File: config.mk
export PLATFORM = ihp-sg13g2
export DESIGN_NAME = fifo_sym_pack
export DESIGN_NICKNAME = d
export VERILOG_FILES = /design/src/rtl/fifo_sym_pack.sv
export SDC_FILE = /design/constraint.sdc
export NUM_CORES = 1
export LEC_CHECK = 0
export BUFFER_PORTS_ARGS = -buffer_cell sg13g2_buf_1
export CORE_AREA = 18 18 125 149
export CTS_CLUSTER_SIZE = 8
export DETAILED_ROUTE_END_ITERATION = 12
export DIE_AREA = 0 0 143 167
export PLACE_DENSITY = 0.55
export SETUP_SLACK_MARGIN = 0.1
export SYNTH_ARGS = -nofsm -noshare
export SYNTH_HDL_FRONTEND = slang
export SYNTH_SLANG_ARGS = --single-unit
File: constraint.sdc
create_clock -name Clk -period 1.25 [get_ports Clk]
set_input_delay 0.125 -clock Clk [delete_from_list [all_inputs] [get_ports Clk]]
set_output_delay 0.125 -clock Clk [all_outputs]
set_load 0.005 [all_outputs]
File: src/rtl/fifo_sym_pack.sv
// fifo_sym_pack: repacks the 3-bit symbol stream read from the bit buffer into
// LSB-first bytes and queues them in a small valid/ready output queue. The
// upstream FIFO controller cannot be stalled, so a byte that finds the queue
// full is dropped and recorded in the sticky lost flag.
module fifo_sym_pack #(
  parameter int QDEPTH = 4
) (
  input  logic       Clk,
  input  logic       Rst,
  input  logic       out_en,
  input  logic [2:0] sym,
  input  logic       flush,
  input  logic       byte_ready,
  output logic [7:0] byte_data,
  output logic       byte_valid,
  output logic [2:0] level,
  output logic       lost
);

  // Pointer width is tied to the fixed 4-entry queue.
  localparam int PW = 2;

  // Accumulator state: acc holds unconsumed bits, cnt counts them (0..7).
  logic [9:0] acc_reg, acc_next;
  logic [3:0] cnt_reg, cnt_next;
  logic       flush_pend_reg;

  // Output queue state.
  logic [7:0]    mem [QDEPTH];
  logic [PW-1:0] wptr_reg, rptr_reg;
  logic [2:0]    level_reg, level_next;
  logic          lost_reg;

  // Byte-formation results for the current cycle.
  logic       push;
  logic [7:0] push_data;
  logic       flush_act;
  logic [9:0] merged;
  logic [3:0] sum;
  logic [7:0] keep_mask;

  // Queue handshake terms.
  logic pop;
  logic full;
  logic do_write;
  logic lost_set;

  // Insert the new symbol above the held bits, or zero-pad on a pending flush.
  always_comb begin
    acc_next  = acc_reg;
    cnt_next  = cnt_reg;
    push      = 1'b0;
    push_data = 8'h00;
    flush_act = 1'b0;
    merged    = acc_reg;
    sum       = cnt_reg + 4'd3;
    keep_mask = 8'hFF >> (4'd8 - cnt_reg);
    if (out_en) begin
      // Clear the target slot first so stale bits can never leak in.
      merged = (acc_reg & ~(10'd7 << cnt_reg)) | ({7'd0, sym} << cnt_reg);
      if (sum >= 4'd8) begin
        push      = 1'b1;
        push_data = merged[7:0];
        acc_next  = merged >> 8;
        cnt_next  = sum - 4'd8;
      end else begin
        acc_next = merged;
        cnt_next = sum;
      end
    end else if (flush_pend_reg) begin
      // Flush only acts on an idle cycle so in-flight symbols are packed first.
      flush_act = 1'b1;
      if (cnt_reg != 4'd0) begin
        push      = 1'b1;
        push_data = acc_reg[7:0] & keep_mask;
      end
      acc_next = 10'd0;
      cnt_next = 4'd0;
    end
  end

  // Queue control: a pop frees the head slot, so push+pop succeeds even when full.
  always_comb begin
    pop      = byte_valid && byte_ready;
    full     = (level_reg == 3'd4);
    do_write = push && (!full || pop);
    lost_set = push && full && !pop;
    level_next = level_reg;
    if (do_write && !pop) begin
      level_next = level_reg + 3'd1;
    end else if (!do_write && pop) begin
      level_next = level_reg - 3'd1;
    end
  end

  // Accumulator, bit count and deferred-flush flag.
  always_ff @(posedge Clk or posedge Rst) begin
    if (Rst) begin
      acc_reg        <= 10'd0;
      cnt_reg        <= 4'd0;
      flush_pend_reg <= 1'b0;
    end else begin
      acc_reg <= acc_next;
      cnt_reg <= cnt_next;
      if (flush) begin
        flush_pend_reg <= 1'b1;
      end else if (flush_act) begin
        flush_pend_reg <= 1'b0;
      end
    end
  end

  // Queue storage; entries reset so an empty queue presents 0x00.
  always_ff @(posedge Clk or posedge Rst) begin
    if (Rst) begin
      for (int i = 0; i < QDEPTH; i++) begin
        mem[i] <= 8'h00;
      end
    end else if (do_write) begin
      mem[wptr_reg] <= push_data;
    end
  end

  // Pointers, occupancy and the sticky drop flag.
  always_ff @(posedge Clk or posedge Rst) begin
    if (Rst) begin
      wptr_reg  <= '0;
      rptr_reg  <= '0;
      level_reg <= 3'd0;
      lost_reg  <= 1'b0;
    end else begin
      if (do_write) begin
        wptr_reg <= wptr_reg + 1'b1;
      end
      if (pop) begin
        rptr_reg <= rptr_reg + 1'b1;
      end
      level_reg <= level_next;
      if (lost_set) begin
        lost_reg <= 1'b1;
      end
    end
  end

  assign byte_data  = mem[rptr_reg];
  assign byte_valid = (level_reg != 3'd0);
  assign level      = level_reg;
  assign lost       = lost_reg;

endmodule

==> impl_metrics.tcl <==
set metrics [dict create \
    post-route-min-period_ns 1.18 \
    layout_commonest_cell "buf_1" \
    max_freq_ghz 0.844 \
    dr.pass1.iters 4 \
    final_cell_mix "buf_1 (56), dfrbpq_1 (49), mux2_1 (32)" \
    cap_violations 0 \
    crit_chain "buf_8 > xnor2_1 > o21ai_1 > nand3_1 > a221oi_1 > buf_2 > a22oi_1" \
    routedWlPerCell_microns 26.2 \
    vias 2198 \
    drv_slew 0 \
    crit_path_end_kind "flip-flop" \
    syn_inst 273 \
    synth_largest_area_cell "dfrbpq_1" \
    hp-class "input port to flip-flop" \
    critPathRequiredTime_ns 1.37 \
    rsz0062_at_grt "true" \
    finalSetupViolCount 0 \
    hold_viol_final 0 \
    path_class "flip-flop to flip-flop" \
    cp_slowest_stage_delay_ns 0.22 \
    route.metal4.wl_microns 55 \
    pre_cts_ws_ns -0.0490 \
    root_buffer "buf_4" \
    ir_drop_uv 7790 \
    antenna_found_initial 0 \
    yosysSeqAreaShare 0.488 \
    num_io_pins 21 \
    fin_skew_ns 0.0106 \
    period_share 0.948 \
    drt_iter0_drc 157 \
    power_density_mw_per_mm2 972 \
    layout-drive-gt1-share 0.180 \
    cts_inserted_buffers 9 \
    fin_ws_ns 0.0656 \
    layout.nets 363 \
    grt_max_degree 9 \
    io_buffers 20 \
    die_y_microns 167 \
    antennaDiodeCount 0 \
    ys_ff_latch 53 \
    run_status "complete, no violations" \
    start_kind "flip-flop" \
    die_w_microns 143 \
    first_global_vias 2332 \
    cp_max_fo 8 \
    grt_usage 0.0547 \
    timing.slew.headroom 0.916 \
    htreeDepth 3 \
    postRouteAntennaNets 0 \
    syn2layout_area_growth_pct 16.0 \
    tritoncts "built" \
    drc 0 \
    holdWs_ns 0.0335 \
    synth.avg_cell_area_sq_um 19.5 \
    num_rows 34 \
    hpwlAfterDp_microns 6800 \
    cts_buffer_depth 2 \
    largest_reg_flops 32 \
    cts_num_sinks 53 \
    p_leak_nw 502 \
    routed_wl_microns 9340 \
    initial_core_util 0.389 \
    cp.arrival_ns 1.30 \
    core_sq_mm 0.0137 \
    cts_hold_buf 0 \
    clk_latency_ns 0.24 \
    crit_family "compound AO/OA/AOI/OAI gates" \
    fin_area_sq_mm 0.00617 \
    timing.critical_path.buf_inv 2 \
    yosysWarnings 1 \
    synth_nets 281 \
    yosys-top-cells-area "dfrbpq_1 (49%), mux2_1 (11%), mux4_1 (6.4%)" \
    drv_fanout 0 \
    place_area_sq_mm 0.00569 \
    grt_pass1_wl_microns 14700 \
    grt_overflow_total 0 \
    place.gp.congestion 0.463 \
    num_tap_cells 0 \
    syn_area_sq_mm 0.00532 \
    crit_slowest_cell "dfrbpq_2" \
    vias_per_cell 6.17 \
    die_area_sq_mm 0.0239 \
    worst_slew_pin_slew_ns 0.210 \
    metal2_length_microns 5360 \
    p_total_mw 6.00 \
    synth_top_cell_area_share 0.488 \
    ys_types 33 \
    clk_pin_slew_ns 0.06 \
    metal3_length_microns 3930 \
]
## final cells by class
type / instances / area (sq um)
Fill cell: 827 / 7520
Clock buffer: 9 / 131
Inverter: 11 / 61.7
Clock inverter: 3 / 16.3
Multi-Input combinational cell: 191 / 2430
Sequential cell: 53 / 2600
Timing Repair Buffer: 89 / 929
## timing repair
| action | CTS | global route |
|---|---|---|
| endpoints found under the setup margin | 28 | 33 |
| setup buffers | 5 | 10 |
| pin swaps | 1 | 17 |
| resized for setup | 15 | 22 |
## report_power, final
group,internal [mW],switching [mW],total [mW]
sequential,3.04,0.243,3.28
clock,0.273,0.367,0.641
combinational,1.24,0.837,2.08
## metrics by stage
stage / instances / setup TNS [ns] / util
floorplan: 273 / 0 / -
global placement: 329 / -0.214 / 0.416
detailed placement: 329 / -0.179 / 0.416
CTS: 346 / 0 / 0.436
global route: 356 / -0.0961 / 0.451
finish: 356 / 0 / 0.451
## cells in the mapped netlist
master     n
or3_1      1
inv_1     11
nor3_1     2
nor2_2     2
a21o_1     6
nand2b_1  12
buf_8      3
buf_4      2
mux4_1     9
and3_1     1
nand3_1    7
nor3_2     3
or2_2      1
buf_2      2
nand2_1   20
a221oi_1   3
buf_16     2
a21oi_1   13
nor2_1    15
a22oi_1    9
or2_1      2
nor2b_1    9
nand3b_1   6
nor2b_2    1
buf_1      9
xnor2_1    6
xor2_1     2
dfrbpq_1  53
nand4_1    1
and2_1     7
o21ai_1   20
mux2_1    32
nor4_2     1
## per-layer routing
metal	part of all wire	GRT usage	up-vias
Metal2	0.57	0.139	1005
Metal1	-	-	1177
Metal5	0	0	-
Metal3	0.42	0.0845	16
Metal4	0.0059	0	0
## kinds of logic (layout without fill, tap and decap cells)
group,Yosys count,in the layout,synth area share
AO/OA/AOI/OAI,51,51,0.0971
XOR/XNOR,8,8,0.0218
multiplexers,41,41,0.173
AND/OR/NAND/NOR,91,91,0.157
flip-flops,53,53,0.488
buffers and inverters,29,112,0.0627
## worst register-to-register path, stage by stage, from the launching register on
cell	delay [ns]
dfrbpq_2	0.22
buf_8	0.10
xnor2_1	0.09
o21ai_1	0.11
nand3_1	0.13
a221oi_1	0.20
buf_2	0.15
a22oi_1	0.06
## final timing paths
kind	cells past startpoint	slack, ns	start	to
max	7	0.07	cnt_reg[1]	mem[21]
max in group asynchronous	4	0.70	Rst	mem[4]
min	2	0.03	flush	flush_pend_reg
max reg2reg	7	0.07	cnt_reg[1]	mem[21]
min reg2reg	1	0.28	acc_reg[8]	acc_reg[8]
min in group asynchronous	2	0.17	Rst	acc_reg[8]
Power figures use the tool's default switching activity.
